==> src/rtl/demux_1to2_stream_if.sv <==
// Handshake bundle for the 1:2 stream demultiplexer: one input stream
// (data + destination select) and two independent output streams.
interface demux_1to2_stream_if #(
  parameter int WIDTH = 8
);
  logic [WIDTH-1:0] in_data;
  logic             in_sel;
  logic             in_valid;
  logic             in_ready;

  logic [WIDTH-1:0] out0_data;
  logic             out0_valid;
  logic             out0_ready;

  logic [WIDTH-1:0] out1_data;
  logic             out1_valid;
  logic             out1_ready;

  // Environment side: producer on the input, consumers on both outputs.
  modport master (
    output in_data, in_sel, in_valid, out0_ready, out1_ready,
    input  in_ready, out0_data, out0_valid, out1_data, out1_valid
  );

  // Demultiplexer side.
  modport slave (
    input  in_data, in_sel, in_valid, out0_ready, out1_ready,
    output in_ready, out0_data, out0_valid, out1_data, out1_valid
  );
endinterface

==> src/rtl/demux_1to2_stream.sv <==
// Registered 1:2 stream demultiplexer. Each output owns a one-entry holding
// register, so a stalled consumer only blocks words addressed to it. A
// per-output counter tallies completed output handshakes (wrapping).
module demux_1to2_stream #(
  parameter int WIDTH = 8,
  parameter int CNT_W = 8
) (
  input  logic                 clk,
  input  logic                 rst,
  demux_1to2_stream_if.slave   st,
  output logic [CNT_W-1:0]     cnt0,
  output logic [CNT_W-1:0]     cnt1
);

  logic [1:0]       full_q;
  logic [WIDTH-1:0] data_q [2];
  logic [CNT_W-1:0] cnt_q  [2];

  logic [1:0]       drain;
  logic [1:0]       load;
  logic             accept;

  // Handshake decode: drains per output, input readiness from the selected
  // output only (never from in_valid), and the load strobes.
  always_comb begin
    // NOTE: every signal written here gets a default first, so no latch can be inferred.
    drain       = '0;
    load        = '0;
    accept      = 1'b0;
    st.in_ready = 1'b0;

    drain[0]    = full_q[0] & st.out0_ready;
    drain[1]    = full_q[1] & st.out1_ready;
    // The selected slot can take a word if it is empty or is being emptied
    // this cycle. Held high during reset, when nothing is buffered anyway.
    st.in_ready = rst | ~full_q[st.in_sel] | drain[st.in_sel];
    // Reset wins: a handshake in the reset cycle never loads.
    accept      = st.in_valid & st.in_ready & ~rst;
    load[0]     = accept & ~st.in_sel;
    load[1]     = accept &  st.in_sel;
  end

  // Holding registers and counters: load beats drain on the same slot, so a
  // simultaneous drain and load keeps the slot full with the new word.
  always_ff @(posedge clk) begin
    if (rst) begin
      full_q <= '0;
      for (int k = 0; k < 2; k++) begin
        // NOTE: the data registers are cleared too, because their (possibly stale) contents are always visible on outk_data.
        data_q[k] <= '0;
        cnt_q[k]  <= '0;
      end
    end else begin
      for (int k = 0; k < 2; k++) begin
        // NOTE: non-blocking assignments keep every register update based on pre-edge values.
        if (load[k]) begin
          data_q[k] <= st.in_data;
          full_q[k] <= 1'b1;
        end else if (drain[k]) begin
          full_q[k] <= 1'b0;
        end
        if (drain[k]) begin
          cnt_q[k] <= cnt_q[k] + 1'b1;
        end
      end
    end
  end

  assign st.out0_valid = full_q[0];
  assign st.out0_data  = data_q[0];
  assign st.out1_valid = full_q[1];
  assign st.out1_data  = data_q[1];
  assign cnt0          = cnt_q[0];
  assign cnt1          = cnt_q[1];

endmodule

==> src/flat_wrapper.sv <==
// flat-port wrapper written by rule: the top's interface ports become plain ports
module demux_1to2_stream_flat 
#(
  parameter int WIDTH = 8,
  parameter int CNT_W = 8
)
  (clk, rst, cnt0, cnt1, st_in_data, st_in_sel, st_in_valid, st_out0_ready, st_out1_ready, st_in_ready, st_out0_data, st_out0_valid, st_out1_data, st_out1_valid);
  demux_1to2_stream_if #(.WIDTH(WIDTH)) st_i ();
  input  logic clk;
  input  logic rst;
  output logic [CNT_W-1:0] cnt0;
  output logic [CNT_W-1:0] cnt1;
  input wire logic [$bits(st_i.in_data)-1:0] st_in_data;
  input wire logic [$bits(st_i.in_sel)-1:0] st_in_sel;
  input wire logic [$bits(st_i.in_valid)-1:0] st_in_valid;
  input wire logic [$bits(st_i.out0_ready)-1:0] st_out0_ready;
  input wire logic [$bits(st_i.out1_ready)-1:0] st_out1_ready;
  output wire logic [$bits(st_i.in_ready)-1:0] st_in_ready;
  output wire logic [$bits(st_i.out0_data)-1:0] st_out0_data;
  output wire logic [$bits(st_i.out0_valid)-1:0] st_out0_valid;
  output wire logic [$bits(st_i.out1_data)-1:0] st_out1_data;
  output wire logic [$bits(st_i.out1_valid)-1:0] st_out1_valid;
  assign st_i.in_data = st_in_data;
  assign st_i.in_sel = st_in_sel;
  assign st_i.in_valid = st_in_valid;
  assign st_i.out0_ready = st_out0_ready;
  assign st_i.out1_ready = st_out1_ready;
  assign st_in_ready = st_i.in_ready;
  assign st_out0_data = st_i.out0_data;
  assign st_out0_valid = st_i.out0_valid;
  assign st_out1_data = st_i.out1_data;
  assign st_out1_valid = st_i.out1_valid;
  demux_1to2_stream #(.WIDTH(WIDTH), .CNT_W(CNT_W)) u_core (.clk(clk), .rst(rst), .st(st_i), .cnt0(cnt0), .cnt1(cnt1));
endmodule
==> config.mk <==
export PLATFORM = ihp-sg13g2
export DESIGN_NAME = demux_1to2_stream_flat
export DESIGN_NICKNAME = d
export VERILOG_FILES = /design/src/rtl/demux_1to2_stream_if.sv /design/src/rtl/demux_1to2_stream.sv /design/src/flat_wrapper.sv
export SDC_FILE = /design/constraint.sdc
export NUM_CORES = 1
export LEC_CHECK = 0
export ABC_AREA = 1
export ABC_CLOCK_PERIOD_IN_PS = 900
export CORE_ASPECT_RATIO = 1.25
export CORE_UTILIZATION = 50
export DETAILED_ROUTE_END_ITERATION = 10
export DONT_BUFFER_PORTS = 1
export MAX_ROUTING_LAYER = Metal4
export PLACE_DENSITY = 0.71
export SLEW_MARGIN = 10
export SYNTH_ARGS = -nofsm -noshare
export SYNTH_HDL_FRONTEND = slang
export SYNTH_SLANG_ARGS = --single-unit
==> constraint.sdc <==
create_clock -name clk -period 0.9 [get_ports clk]
set_clock_uncertainty 0.05 [all_clocks]
set_input_delay 0.045 -clock clk [delete_from_list [all_inputs] [get_ports clk]]
set_output_delay 0.045 -clock clk [all_outputs]
set_load 0.03 [all_outputs]
==> ihp-sg13g2_excerpts/config.mk <==
# Excerpt of ihp-sg13g2/config.mk
# A value set with ?= is a default, which the design's own settings replace.
export DONT_USE_CELLS += \
sg13g2_lgcp_1 \
sg13g2_sighold \
sg13g2_slgcp_1 \
sg13g2_dfrbp_2
export MIN_ROUTING_LAYER    ?= Metal2
export MAX_ROUTING_LAYER    ?= Metal5
==> ihp-sg13g2_excerpts/tech.lef <==
# Excerpt of ihp-sg13g2/lef/sg13g2_tech.lef
LAYER Metal2
  TYPE ROUTING ;
  DIRECTION VERTICAL ;
  PITCH 0.48 ;
  WIDTH 0.20 ;
END Metal2
LAYER Metal3
  TYPE ROUTING ;
  DIRECTION HORIZONTAL ;
  PITCH 0.42 ;
  WIDTH 0.20 ;
END Metal3
LAYER Metal4
  TYPE ROUTING ;
  DIRECTION VERTICAL ;
  PITCH 0.48 ;
  WIDTH 0.20 ;
END Metal4
LAYER Metal5
  TYPE ROUTING ;
  DIRECTION HORIZONTAL ;
  PITCH 0.42 ;
  WIDTH 0.20 ;
END Metal5
# Excerpt of ihp-sg13g2/lef/sg13g2_stdcell.lef
SITE CoreSite
  CLASS CORE ;
  SIZE 0.48 BY 3.78 ;
END CoreSite
==> ihp-sg13g2_excerpts/setRC.tcl <==
# Excerpt of ihp-sg13g2/setRC.tcl
# kohm/um and pF/um, for estimates until the routed wires are extracted.
set_layer_rc -layer Metal2 -resistance 2.53519E-03 -capacitance 1.69121E-04
set_layer_rc -layer Metal3 -resistance 1.54329E-03 -capacitance 1.82832E-04
set_layer_rc -layer Metal4 -resistance 6.31424E-04 -capacitance 1.66454E-04
set_layer_rc -layer Metal5 -resistance 6.84051E-04 -capacitance 8.57431E-05
set_wire_rc -signal -resistance 2.07259E-03 -capacitance 1.73072E-04
set_wire_rc -clock -resistance 2.48603E-03 -capacitance 1.44812E-04
==> ihp-sg13g2_excerpts/cells.lib <==
/* Excerpt of the cell library that the flow read, with its values unchanged. Cells: for some kinds
   of gate, the type with the most total area after synthesis of run 1. Some cells of the worst
   setup path after layout of run 1 are included. Some of that path's arcs have their delay table,
   in full. Other cells, attributes and tables are omitted. */
/* ihp-sg13g2/lib/sg13g2_stdcell_typ_1p20V_25C.lib */
library (sg13g2_stdcell_typ_1p20V_25C) {
  delay_model : table_lookup;
  capacitive_load_unit (1,pf);
  leakage_power_unit : "1pW";
  time_unit : "1ns";
  voltage_unit : "1V";
  nom_temperature : 25;
  nom_voltage : 1.2;
  operating_conditions (sg13g2_stdcell_typ_1p20V_25C) {
    process : 1;
    temperature : 25;
    voltage : 1.2;
  }
  lu_table_template (TIMING_DELAY_7x7ds1) {
    variable_1 : input_net_transition;
    variable_2 : total_output_net_capacitance;
  }
  cell (sg13g2_a21oi_1) {
    area : 9.072;
    cell_leakage_power : 114.477;
    pin (Y) {
      direction : "output";
      function : "!((A1*A2)+B1)";
    }
    pin (A1) {
      direction : "input";
      capacitance : 0.00301392;
      rise_capacitance : 0.00298592;
      fall_capacitance : 0.00304192;
    }
    pin (A2) {
      direction : "input";
      capacitance : 0.00304949;
      rise_capacitance : 0.00309582;
      fall_capacitance : 0.00300316;
    }
    pin (B1) {
      direction : "input";
      capacitance : 0.00287829;
      rise_capacitance : 0.0029488;
      fall_capacitance : 0.00280779;
    }
  }
  cell (sg13g2_dfrbpq_1) {
    area : 48.9888;
    cell_leakage_power : 510.516;
    pin (Q) {
      direction : "output";
      function : "IQ";
    }
    pin (CLK) {
      direction : "input";
      capacitance : 0.00276968;
      rise_capacitance : 0.00296935;
      fall_capacitance : 0.00253673;
    }
    pin (D) {
      direction : "input";
      capacitance : 0.00141962;
      rise_capacitance : 0.00140953;
      fall_capacitance : 0.00142972;
    }
    pin (RESET_B) {
      direction : "input";
      capacitance : 0.00508666;
      rise_capacitance : 0.00509659;
      fall_capacitance : 0.00507838;
    }
    ff (IQ,IQN) {
      clear : "RESET_B'";
      clocked_on : "CLK";
      next_state : "D";
    }
  }
  cell (sg13g2_dfrbpq_2) {
    area : 50.8032;
    pin (Q) {
      direction : "output";
      function : "IQ";
      timing () {
        related_pin : "CLK";
        timing_sense : non_unate;
        timing_type : rising_edge;
        cell_rise (TIMING_DELAY_7x7ds1) {
          index_1 ("0.0186, 0.0966, 0.174, 0.3294, 0.6408, 1.263, 2.5074");
          index_2 ("0.001, 0.0468, 0.078, 0.1296, 0.216, 0.36, 0.6");
          values ( \
            "0.167479, 0.239245, 0.282804, 0.354412, 0.474129, 0.673521, 1.006", \
            "0.205028, 0.276785, 0.320311, 0.392013, 0.511729, 0.711206, 1.04357", \
            "0.230715, 0.302456, 0.345941, 0.417511, 0.537241, 0.736556, 1.0695", \
            "0.269105, 0.340814, 0.384362, 0.455974, 0.575667, 0.774967, 1.10725", \
            "0.3243, 0.396061, 0.439583, 0.511148, 0.630938, 0.830225, 1.16242", \
            "0.400433, 0.47233, 0.515871, 0.587529, 0.707205, 0.906748, 1.23883", \
            "0.502744, 0.575123, 0.618683, 0.690349, 0.810033, 1.00941, 1.34157" \
          );
        }
      }
    }
    pin (CLK) {
      direction : "input";
      capacitance : 0.00277906;
      rise_capacitance : 0.00297907;
      fall_capacitance : 0.00254571;
    }
    pin (D) {
      direction : "input";
      capacitance : 0.00142328;
      rise_capacitance : 0.00141333;
      fall_capacitance : 0.00143324;
    }
    pin (RESET_B) {
      direction : "input";
      capacitance : 0.00513072;
      rise_capacitance : 0.00514108;
      fall_capacitance : 0.00512209;
    }
    ff (IQ,IQN) {
      clear : "RESET_B'";
      clocked_on : "CLK";
      next_state : "D";
    }
  }
  cell (sg13g2_inv_1) {
    area : 5.4432;
    cell_leakage_power : 63.0032;
    pin (Y) {
      direction : "output";
      function : "!(A)";
    }
    pin (A) {
      direction : "input";
      capacitance : 0.00286745;
      rise_capacitance : 0.0029192;
      fall_capacitance : 0.00281571;
    }
  }
  cell (sg13g2_nand2_1) {
    area : 7.2576;
    cell_leakage_power : 81.2456;
    pin (Y) {
      direction : "output";
      function : "!(A*B)";
    }
    pin (A) {
      direction : "input";
      capacitance : 0.00288593;
      rise_capacitance : 0.00292764;
      fall_capacitance : 0.00284422;
    }
    pin (B) {
      direction : "input";
      capacitance : 0.00297812;
      rise_capacitance : 0.00309603;
      fall_capacitance : 0.0028602;
    }
  }
  cell (sg13g2_nand2_2) {
    area : 10.8864;
    pin (Y) {
      direction : "output";
      function : "!(A*B)";
      timing () {
        related_pin : "B";
        timing_sense : negative_unate;
        timing_type : combinational;
        cell_fall (TIMING_DELAY_7x7ds1) {
          index_1 ("0.0186, 0.0966, 0.174, 0.3294, 0.6408, 1.263, 2.5074");
          index_2 ("0.001, 0.0468, 0.078, 0.1296, 0.216, 0.36, 0.6");
          values ( \
            "0.0335398, 0.133185, 0.199677, 0.309473, 0.493418, 0.799786, 1.31017", \
            "0.0573555, 0.170153, 0.237361, 0.347459, 0.53152, 0.838136, 1.34871", \
            "0.0707263, 0.201703, 0.271956, 0.383336, 0.567648, 0.874229, 1.38559", \
            "0.0874377, 0.253501, 0.332187, 0.450887, 0.638709, 0.946017, 1.45676", \
            "0.109149, 0.33448, 0.431088, 0.567201, 0.771483, 1.08904, 1.60204", \
            "0.141235, 0.454795, 0.580609, 0.752435, 0.993675, 1.34648, 1.8855", \
            "0.190172, 0.620193, 0.797667, 1.02807, 1.33693, 1.76615, 2.37824" \
          );
        }
      }
    }
    pin (A) {
      direction : "input";
      capacitance : 0.00559162;
      rise_capacitance : 0.00568422;
      fall_capacitance : 0.00549903;
    }
    pin (B) {
      direction : "input";
      capacitance : 0.00571313;
      rise_capacitance : 0.00595231;
      fall_capacitance : 0.00547395;
    }
  }
  cell (sg13g2_nor2b_2) {
    area : 12.7008;
    pin (Y) {
      direction : "output";
      function : "!(A+!B_N)";
      timing () {
        related_pin : "B_N";
        timing_sense : positive_unate;
        timing_type : combinational;
        cell_rise (TIMING_DELAY_7x7ds1) {
          index_1 ("0.0186, 0.0966, 0.174, 0.3294, 0.6408, 1.263, 2.5074");
          index_2 ("0.001, 0.0468, 0.078, 0.1296, 0.216, 0.36, 0.6");
          values ( \
            "0.0785573, 0.213982, 0.30378, 0.452294, 0.700361, 1.11411, 1.80351", \
            "0.116584, 0.252127, 0.34221, 0.490906, 0.739416, 1.15316, 1.84362", \
            "0.14183, 0.278166, 0.368214, 0.51686, 0.765546, 1.17908, 1.86885", \
            "0.178896, 0.316831, 0.406917, 0.555457, 0.803968, 1.21797, 1.90772", \
            "0.230183, 0.372619, 0.462722, 0.611102, 0.859727, 1.27363, 1.96328", \
            "0.299348, 0.451771, 0.541562, 0.690273, 0.938432, 1.35275, 2.04218", \
            "0.39223, 0.563752, 0.653312, 0.801278, 1.05065, 1.46385, 2.15312" \
          );
        }
      }
    }
    pin (A) {
      direction : "input";
      capacitance : 0.00567165;
      rise_capacitance : 0.00582798;
      fall_capacitance : 0.00551533;
    }
    pin (B_N) {
      direction : "input";
      capacitance : 0.00268047;
      rise_capacitance : 0.00272502;
      fall_capacitance : 0.00263592;
    }
  }
  cell (sg13g2_o21ai_1) {
    area : 9.072;
    cell_leakage_power : 126.64;
    pin (Y) {
      direction : "output";
      function : "!((A1+A2)*B1)";
    }
    pin (A1) {
      direction : "input";
      capacitance : 0.00337155;
      rise_capacitance : 0.00346418;
      fall_capacitance : 0.00327892;
    }
    pin (A2) {
      direction : "input";
      capacitance : 0.0033406;
      rise_capacitance : 0.00352754;
      fall_capacitance : 0.00315366;
    }
    pin (B1) {
      direction : "input";
      capacitance : 0.00320963;
      rise_capacitance : 0.00329962;
      fall_capacitance : 0.00311964;
    }
  }
}
* The excerpt's cells in the synthesized netlist of run 1
** Cells by type
- dfrbpq_1 :: number 34, area 1665.6 sq um
- nand2_1 :: number 36, area 261.3 sq um
- o21ai_1 :: number 18, area 163.3 sq um
- inv_1 :: number 22, area 119.8 sq um
- a21oi_1 :: number 13, area 117.9 sq um
- nand2_2 :: number 4, area 43.5 sq um
- nor2b_2 :: number 2, area 25.4 sq um
- other types (11) :: number 37, area 350.2 sq um
- total :: number 166, area 2747.0 sq um

* Cell delays on the worst setup path of the routed design of run 1
Loads are pin plus wire capacitance. Wire resistance can move a delay away from a plain table lookup.
** Launch
- Kind :: reg2reg
- Launch clock arrival :: 0.2203 ns
** Arcs
- dfrbpq_2 :: timing arc CLK to Q, transitions rise to rise, wire delay to the input 0.0000 ns, input transition 0.0397 ns, fanout 2, output load 0.0115 pF, arc delay 0.1941 ns
- nand2_2 :: timing arc B to Y, transitions rise to fall, wire delay to the input 0.0002 ns, input transition 0.0374 ns, fanout 2, output load 0.0088 pF, arc delay 0.0568 ns
- nor2b_2 :: timing arc A to Y, transitions fall to rise, wire delay to the input 0.0000 ns, input transition 0.0402 ns, fanout 2, output load 0.0072 pF, arc delay 0.0555 ns
- nand3_1 :: timing arc A to Y, transitions rise to fall, wire delay to the input 0.0001 ns, input transition 0.0500 ns, fanout 2, output load 0.0094 pF, arc delay 0.1066 ns
- nor3_2 :: timing arc C to Y, transitions fall to rise, wire delay to the input 0.0001 ns, input transition 0.1006 ns, fanout 4, output load 0.0212 pF, arc delay 0.1644 ns
- nand2_2 :: timing arc A to Y, transitions rise to fall, wire delay to the input 0.0004 ns, input transition 0.1684 ns, fanout 2, output load 0.0106 pF, arc delay 0.0898 ns
- nand2b_2 :: timing arc B to Y, transitions fall to rise, wire delay to the input 0.0001 ns, input transition 0.0657 ns, fanout 1, output load 0.0041 pF, arc delay 0.0368 ns
- nor2b_2 :: timing arc B_N to Y, transitions rise to rise, wire delay to the input 0.0000 ns, input transition 0.0276 ns, fanout 1, output load 0.0018 pF, arc delay 0.0855 ns
** At the end point
- Arrival time :: 1.0107 ns
- Required time :: 0.9562 ns
- Setup slack :: -0.0545 ns

==> results of run 1 <==
-- registers in the layout (all words and copies together), names as in the netlist --
| signal | cells |
|---|---|
| u_core.cnt_q | 16 |
| u_core.data_q | 16 |
| u_core.full_q | 2 |
-- worst max path at each step --
stage and endpoint:
3_5_place_dp u_core.cnt_q[0][15], 2_1_floorplan u_core.cnt_q[0][15], 4_1_cts u_core.cnt_q[0][15], 5_1_grt u_core.cnt_q[0][15], 6_report u_core.cnt_q[0][15], 3_3_place_gp u_core.cnt_q[0][15]
-- cell type report --
type                       count  area [µm²]  share of cell area
sequential                    34        1680               0.425
multi-input combinational    104        1020               0.257
timing repair buffer          70         709               0.179
tie                           34         247              0.0624
clock buffer                  10         138              0.0349
inverter                      23         131              0.0330
clock inverter                 6        32.7             0.00826
-- report_power, final --
part	total (mW)	switching (mW)	internal, mW
Combinational	0.391	0.237	0.154
Clock	0.763	0.365	0.398
Sequential	2.28	0.0777	2.20
Total	3.43	0.680	2.75
-- stage by stage --
step | cell area, µm² | utilization
3_3_place_gp | 3250 | 0.623
3_5_place_dp | 3250 | 0.623
5_1_grt | 3960 | 0.758
6_report | 3960 | 0.758
4_1_cts | 3720 | 0.713
2_1_floorplan | 3000 | -
-- Yosys cell counts, drive strengths merged --
cell type,n
nor2b,6
a21oi,13
buf,4
tiehi,1
nor3,8
and2,1
inv,23
nand2b,1
a221oi,3
nand2,40
nor2,8
nand3,6
dfrbpq,34
o21ai,18
-- metal layers --
| metal | GRT usage | vias up | wire length, µm |
|---|---|---|---|
| Metal5 | - | - | 0 |
| Metal4 | 0.00207 | 0 | 136 |
| Metal2 | 0.207 | 596 | 3400 |
| Metal3 | 0.0895 | 29 | 2210 |
| Metal1 | - | 756 | - |
-- critical path: stages, from the launching register on --
cell and delay (ns):
dfrbpq_2 0.19, nand2_2 0.06, nor2b_2 0.06, nand3_1 0.11
nor3_2 0.16, nand2_2 0.09, nand2b_2 0.04, nor2b_2 0.09
-- timing repair --
action                     4_1_cts  5_1_grt
pin swaps                        7       15
setup endpoints to repair       13       28
resized for setup                9       29
setup buffers                    8       13
hold endpoints to repair        31        2
hold buffers                    13        2
-- logic make-up after synthesis --
kind of cell	share of synthesized area
AOI/OAI and AO/OA	0.118
buffers and inverters	0.0581
DFF	0.606
other	0.00264
and+or+nand+nor	0.215
==> flow_metrics.env, run 1 <==
export IMPL_grt_pass1_wl_um=8910
export IMPL_slew_limit_headroom=0.927
export IMPL_start_kind="register"
export IMPL_via_per_inst=4.91
export IMPL_dp_cells=231
export IMPL_worstRegToRegCells=7
export IMPL_p_per_area_nw_per_um2=868
export IMPL_worstHoldEndpoint="u_core.full_q[1]"
export IMPL_drv_fanout=0
export IMPL_setup_viol=8
export IMPL_p_leak_nw=106
export IMPL_hold_start="rst"
export IMPL_r2r_end="u_core.cnt_q[0][15]"
export IMPL_drt_first_pass_iters=4
export IMPL_antenna_found_initial=0
export IMPL_final_common_cell="buf_1"
export IMPL_status="finished with violations"
export IMPL_cts_tree="done"
export IMPL_ys_seq_area_frac=0.606
export IMPL_instances_no_fill=281
export IMPL_cts_max_level=3
export IMPL_required_ns=0.96
export IMPL_period_needed_ns=0.955
export IMPL_drive_gt1_frac=0.217
export IMPL_routed_wl_um=5740
export IMPL_wl_per_cell_um=20.4
export IMPL_die_h_um=118
export IMPL_cts_root_buf="buf_4"
export IMPL_cts_path_max_buffers=2
export IMPL_nWellTaps=0
export IMPL_synth_largest_area_cell="dfrbpq_1"
export IMPL_ir_worst_vdd_mv=7.08
export IMPL_worstSetupPathType="register to register"
export IMPL_first_iter_violations=70
export IMPL_period_share=1.06
export IMPL_synth_area_top_cells="dfrbpq_1, nand2_1, o21ai_1"
export IMPL_hold_viol=1
export IMPL_r2r_start="u_core.cnt_q[0][9]"
export IMPL_syn_inst=166
export IMPL_hpwlAfterDp_um=4160
export IMPL_avgSynthCellArea_um2=16.5
export IMPL_final_cell_mix="buf_1, tiehi, inv_1, dfrbpq_1, nand2_1"
export IMPL_fillers=226
export IMPL_reg2reg_setup_slack_ns=-0.05
export IMPL_crit_fanout=4
export IMPL_worstMarginPinSlew_ns=0.184
export IMPL_syn_cell_area_um2=2750
export IMPL_worstSetupStartpoint="u_core.cnt_q[0][9]"
export IMPL_portBuffers=0
export IMPL_clock_sinks=34
export IMPL_routabilityCongestion=0.635
export IMPL_row_count=21
export IMPL_placeableCoreArea_um2=5220
export IMPL_whs_ns=-0.00358
export IMPL_drv_cap=0
export IMPL_die_w_um=101
export IMPL_grt_overflow_total=0
export IMPL_worst_slack_ns=-0.0545
export IMPL_die_area_um2=11900
export IMPL_io_pins=49
export IMPL_fmax_mhz=1050
export IMPL_synth_distinct_cells=18
export IMPL_finalPower_mw=3.43
export IMPL_initial_core_util=0.526
export IMPL_grt_max_degree=11
export IMPL_failed_checks="negative hold slack, negative setup slack"
export IMPL_final_nets=290
export IMPL_rsz0062_at_grt="true"
export IMPL_synth_top_area_frac=0.606
export IMPL_hold_depth=3
export IMPL_area_delta_synth_final_pct=44.0
export IMPL_yosys_warnings=1
export IMPL_fin_setup_tns_ns=-0.210
export IMPL_clkTransAtPathRegs_ns=0.04
export IMPL_clk_latency_ns=0.22
export IMPL_end_kind="register"
export IMPL_vias=1381
export IMPL_diodes=0
export IMPL_crit_arrival_ns=1.01
export IMPL_grt_usage=0.0983
export IMPL_synth_seq_cells=34
export IMPL_ant_nets=0
export IMPL_cts_buffers=9
export IMPL_place_ws_ns=-0.0776
export IMPL_slew_violations=0
export IMPL_hold_class="input port to register"
export IMPL_drcViolationCount=0
export IMPL_grt_pass1_vias=1378
Power figures use the tool's default switching activity.
==> run 2: changes to the inputs <==
--- a/config.mk
+++ b/config.mk
@@ -7,12 +7,15 @@
 export LEC_CHECK = 0
 export ABC_AREA = 1
 export ABC_CLOCK_PERIOD_IN_PS = 900
+export CAP_MARGIN = 10
 export CORE_ASPECT_RATIO = 1.25
+export CORE_MARGIN = 20
 export CORE_UTILIZATION = 50
 export DETAILED_ROUTE_END_ITERATION = 10
 export DONT_BUFFER_PORTS = 1
 export MAX_ROUTING_LAYER = Metal4
 export PLACE_DENSITY = 0.71
+export REMOVE_ABC_BUFFERS = 1
 export SLEW_MARGIN = 10
 export SYNTH_ARGS = -nofsm -noshare
 export SYNTH_HDL_FRONTEND = slang
==> flow_metrics.env, run 2 (synthesized netlist as in run 1, its figures left out) <==
export IMPL_grt_max_degree=9
export IMPL_area_delta_synth_final_pct=38.8
export IMPL_cp_top_family="simple AND/OR/NAND/NOR gates"
export IMPL_row_count=21
export IMPL_routabilityCongestion=0.691
export IMPL_multi_input_area_um2=985
export IMPL_ir_worst_vdd_mv=18.9
export IMPL_slew_violations=0
export IMPL_hold_class="input port to register"
export IMPL_rsz0062_at_grt="true"
export IMPL_drv_fanout=0
export IMPL_fin_setup_tns_ns=-0.260
export IMPL_whs_ns=0.0102
export IMPL_drt_first_pass_iters=4
export IMPL_final_seq_area_um2=1670
export IMPL_failed_checks="negative setup slack"
export IMPL_hold_viol=0
export IMPL_placeableCoreArea_um2=5220
export IMPL_cts_tree="done"
export IMPL_die_w_um=106
export IMPL_first_iter_violations=72
export IMPL_via_per_inst=5.22
export IMPL_antenna_found_initial=0
export IMPL_path_cells="nand2_2, nor3_2, and2_1, nand3_1, a21oi_1"
export IMPL_crit_fanout=4
export IMPL_dp_cells=233
export IMPL_grt_pass1_vias=1326
export IMPL_vias=1420
export IMPL_ant_nets=0
export IMPL_setup_viol=12
export IMPL_fillers=244
export IMPL_place_ws_ns=-0.0582
export IMPL_wl_per_cell_um=21.8
export IMPL_worstMarginPinSlew_ns=0.194
export IMPL_path_buf_inv=0
export IMPL_initial_core_util=0.526
export IMPL_stdcell_area_um2=3810
export IMPL_final_nets=282
export IMPL_grt_usage=0.0892
export IMPL_slew_limit_headroom=0.923
export IMPL_portBuffers=0
export IMPL_fmax_mhz=1060
export IMPL_routed_wl_um=5920
export IMPL_reg_largest_list="u_core.cnt_q x16, u_core.data_q x16, u_core.full_q x2"
export IMPL_cts_max_level=3
export IMPL_p_per_area_nw_per_um2=889
export IMPL_final_common_cell="buf_1"
export IMPL_diodes=0
export IMPL_cts_root_buf="buf_4"
export IMPL_p_leak_nw=109
export IMPL_io_pins=49
export IMPL_final_cell_mix="buf_1, tiehi, dfrbpq_1, nand2_1, inv_1"
export IMPL_die_area_um2=13100
export IMPL_finalPower_mw=3.39
export IMPL_drv_cap=0
export IMPL_drcViolationCount=0
export IMPL_required_ns=0.94
export IMPL_crit_path_top_delay_cell="dfrbpq_2"
export IMPL_die_h_um=123
export IMPL_placed_area_um2=3240
export IMPL_end_kind="register"
export IMPL_crit_arrival_ns=0.99
export IMPL_clock_sinks=34
export IMPL_instances_no_fill=272
export IMPL_fin_util=0.730
export IMPL_grt_overflow_total=0
export IMPL_cts_path_max_buffers=2
export IMPL_start_kind="register"
export IMPL_worst_slack_ns=-0.0465
export IMPL_period_share=1.05
export IMPL_clkTransAtPathRegs_ns=0.04
export IMPL_status="finished with violations"
export IMPL_nWellTaps=0
export IMPL_worstSetupPathType="register to register"
export IMPL_period_needed_ns=0.947
export IMPL_cts_buffers=9
export IMPL_grt_pass1_wl_um=8810
export IMPL_drive_gt1_frac=0.173
export IMPL_clk_latency_ns=0.22
export IMPL_critPathMaxStageDelay_ns=0.19
export IMPL_hpwlAfterDp_um=4390
==> run 2: changes by cell type in the layout (fill, tap and decap cells not counted), moves of 3 or more <==
cell | before | now
buf_1 | 46 | 41
dfrbpq_1 | 26 | 30
dfrbpq_2 | 8 | 4
nand2_1 | 23 | 27
nand2_2 | 17 | 13
buf_8 | 3 | 0
==> run 2: final timing paths <==
check                           start  depth (start not counted)                   to  slack [ns]
setup / recovery   u_core.cnt_q[0][0]                          5   u_core.cnt_q[0][6]       -0.05
hold / removal                    rst                          4   u_core.cnt_q[0][8]        0.01
setup reg to reg   u_core.cnt_q[0][0]                          5   u_core.cnt_q[0][6]       -0.05
hold reg to reg   u_core.data_q[0][9]                          2  u_core.data_q[0][9]        0.25
==> run 2: what timing repair did <==
item,in CTS,in global routing
endpoints found under the hold margin,28,7
pin swaps,1,10
resized for setup,7,20
hold buffers,13,3
endpoints found under the setup margin,18,28
setup buffers,6,4
==> run 2: area by class of cell <==
| type | instances | share of cell area |
|---|---|---|
| clock buffers | 9 | 0.0343 |
| clock inverters | 6 | 0.00857 |
| inverters | 23 | 0.0352 |
| multi-input cells | 104 | 0.258 |
| flip-flops and latches | 34 | 0.439 |
| tie cells | 34 | 0.0647 |
| repair buffers | 62 | 0.160 |
==> run 2: metal layers <==
layer	up-vias	GRT usage	routed length (µm)
Metal4	0	0	312
Metal2	620	0.178	3330
Metal3	64	0.0898	2280
Metal1	736	-	-
Metal5	-	-	0
==> run 2: power breakdown <==
part | internal [mW] | switching, mW | total [mW]
registers | 2.19 | 0.0705 | 2.26
logic | 0.135 | 0.243 | 0.378
clock network | 0.386 | 0.362 | 0.748
total | 2.71 | 0.676 | 3.39
==> run 2: tightest hold or removal path: cells and delay by family <==
family                 cells  cell delay, ns
buffers and inverters      2            0.10
AO/OA/AOI/OAI              1            0.06
AND/OR/NAND/NOR            1            0.03
==> run 3: changes to the inputs <==
--- a/config.mk
+++ b/config.mk
@@ -9,12 +9,12 @@
 export ABC_CLOCK_PERIOD_IN_PS = 900
 export CAP_MARGIN = 10
 export CORE_ASPECT_RATIO = 1.25
-export CORE_MARGIN = 20
-export CORE_UTILIZATION = 50
+export CORE_MARGIN = 25
+export CORE_UTILIZATION = 54
 export DETAILED_ROUTE_END_ITERATION = 10
 export DONT_BUFFER_PORTS = 1
 export MAX_ROUTING_LAYER = Metal4
-export PLACE_DENSITY = 0.71
+export PLACE_DENSITY = 0.76
 export REMOVE_ABC_BUFFERS = 1
 export SLEW_MARGIN = 10
 export SYNTH_ARGS = -nofsm -noshare
==> flow_metrics.env, run 3 (synthesized netlist as in run 1, its figures left out) <==
export IMPL_wl_per_cell_um=22.2
export IMPL_crit_path_top_delay_cell="dfrbpq_2"
export IMPL_grt_usage=0.0795
export IMPL_clock_sinks=34
export IMPL_p_leak_nw=84.3
export IMPL_io_pins=49
export IMPL_start_kind="register"
export IMPL_first_iter_violations=65
export IMPL_wl_metal3_um=2460
export IMPL_cts_tree="done"
export IMPL_path_cells="nand2_2, nor2b_2, nand3_1, nor3_2, nand2_2, nand2b_2, nor2b_2"
export IMPL_crit_arrival_ns=0.99
export IMPL_path_buf_inv=0
export IMPL_cts_root_buf="buf_4"
export IMPL_fmax_mhz=1060
export IMPL_slew_limit_headroom=0.919
export IMPL_drive_gt1_frac=0.180
export IMPL_dp_cells=234
export IMPL_nWellTaps=0
export IMPL_die_w_um=114
export IMPL_hpwlAfterDp_um=4650
export IMPL_worst_slack_ns=-0.0437
export IMPL_hold_class="input port to register"
export IMPL_die_area_um2=14800
export IMPL_vias=1386
export IMPL_final_cell_mix="buf_1, tiehi, nand2_1, dfrbpq_1, inv_1"
export IMPL_hold_viol=2
export IMPL_grt_overflow_total=0
export IMPL_p_sw_uw=675
export IMPL_rsz0062_at_grt="true"
export IMPL_clk_latency_ns=0.22
export IMPL_routabilityCongestion=0.659
export IMPL_wl_metal2_um=3390
export IMPL_crit_fanout=4
export IMPL_period_needed_ns=0.944
export IMPL_whs_ns=-0.00202
export IMPL_final_common_cell="buf_1"
export IMPL_pwr_share_comb=0.112
export IMPL_cts_buffers=9
export IMPL_area_delta_synth_final_pct=38.7
export IMPL_instances_no_fill=272
export IMPL_clkPwrFrac=0.220
export IMPL_drt_first_pass_iters=4
export IMPL_setup_viol=4
export IMPL_die_h_um=130
export IMPL_grt_pass1_wl_um=9120
export IMPL_final_nets=282
export IMPL_swShare=0.199
export IMPL_worstMarginPinSlew_ns=0.203
export IMPL_period_share=1.05
export IMPL_diodes=0
export IMPL_ant_nets=0
export IMPL_placed_area_um2=3250
export IMPL_grt_max_degree=9
export IMPL_drcViolationCount=0
export IMPL_status="finished with violations"
export IMPL_initial_core_util=0.578
export IMPL_end_kind="register"
export IMPL_p_int_mw=2.71
export IMPL_drv_fanout=0
export IMPL_cts_max_level=3
export IMPL_slew_violations=0
export IMPL_stdcell_area_um2=3810
export IMPL_routed_wl_um=6040
export IMPL_wl_metal4_um=186
export IMPL_via_per_inst=5.10
export IMPL_grt_pass1_vias=1331
export IMPL_drv_cap=0
export IMPL_pwr_share_seq=0.669
export IMPL_failed_checks="negative hold slack, negative setup slack"
export IMPL_ir_worst_vdd_mv=6.81
export IMPL_placeableCoreArea_um2=4750
export IMPL_p_per_area_nw_per_um2=889
export IMPL_critPathMaxStageDelay_ns=0.19
export IMPL_required_ns=0.95
export IMPL_row_count=20
export IMPL_reg_largest_list="u_core.cnt_q x16, u_core.data_q x16, u_core.full_q x2"
export IMPL_cts_path_max_buffers=2
export IMPL_antenna_found_initial=0
export IMPL_worstSetupPathType="register to register"
export IMPL_cp_top_family="simple AND/OR/NAND/NOR gates"
export IMPL_fin_setup_tns_ns=-0.0999
export IMPL_portBuffers=0
export IMPL_clkTransAtPathRegs_ns=0.04
==> run 3: what timing repair did <==
item | CTS | global route
hold buffers | 13 | 0
setup buffers | 3 | 7
hold endpoints to repair | 29 | 0
pin swaps | 0 | 9
gates resized for setup | 6 | 24
endpoints found under the setup margin | 13 | 25
==> run 3: layout make-up <==
type                    instances  area, µm²
flip-flops and latches         34       1670
multi-input cells             104       1000
fillers                       189        943
repair buffers                 62        595
tie cells                      34        247
inverters                      23        132
clock buffers                   9        131
clock inverters                 6       32.7
==> run 3: worst register-to-register path, stage by stage, from the launching register on <==
cell and delay, ns:
dfrbpq_2 0.19, nand2_2 0.06, nor2b_2 0.06, nand3_1 0.11, nor3_2 0.15, nand2_2 0.09
nand2b_2 0.03, nor2b_2 0.09
==> run 3: per-layer routing <==
layer	share of wire	global-route usage	vias up
Metal5	0	-	-
Metal4	0.031	0	0
Metal3	0.41	0.0883	38
Metal2	0.56	0.148	611
Metal1	-	-	737
==> run 3: worst paths after layout <==
check,startpoint,end,slack [ns],cells past startpoint
worst max-delay path,u_core.cnt_q[0][9],u_core.cnt_q[0][15],-0.04,7
worst min-delay path,rst,u_core.data_q[0][4],-0.002,4
worst max register to register,u_core.cnt_q[0][9],u_core.cnt_q[0][15],-0.04,7
worst min register to register,u_core.data_q[0][9],u_core.data_q[0][9],0.24,2
==> run 3: stage by stage <==
stage	hold slack [ns]	total power, mW	worst slack [ns]	util
3_3_place_gp	0.0610	2.57	0.000722	0.683
5_1_grt	-0.00179	3.52	-0.145	0.802
4_1_cts	0.00632	3.37	-0.0584	0.771
3_5_place_dp	0.0633	2.58	-0.0542	0.683
6_report	-0.00202	3.39	-0.0437	0.802
2_1_floorplan	0.0508	2.47	-0.138	-
==> run 3: power by group through the flow <==
stage | clock network, mW | registers [mW] | logic, mW
floorplan | 0 | 2.36 | 0.117
global placement | 0 | 2.28 | 0.289
detailed placement | 0 | 2.28 | 0.304
CTS | 0.760 | 2.26 | 0.353
global route | 0.829 | 2.28 | 0.414
finish | 0.745 | 2.27 | 0.378
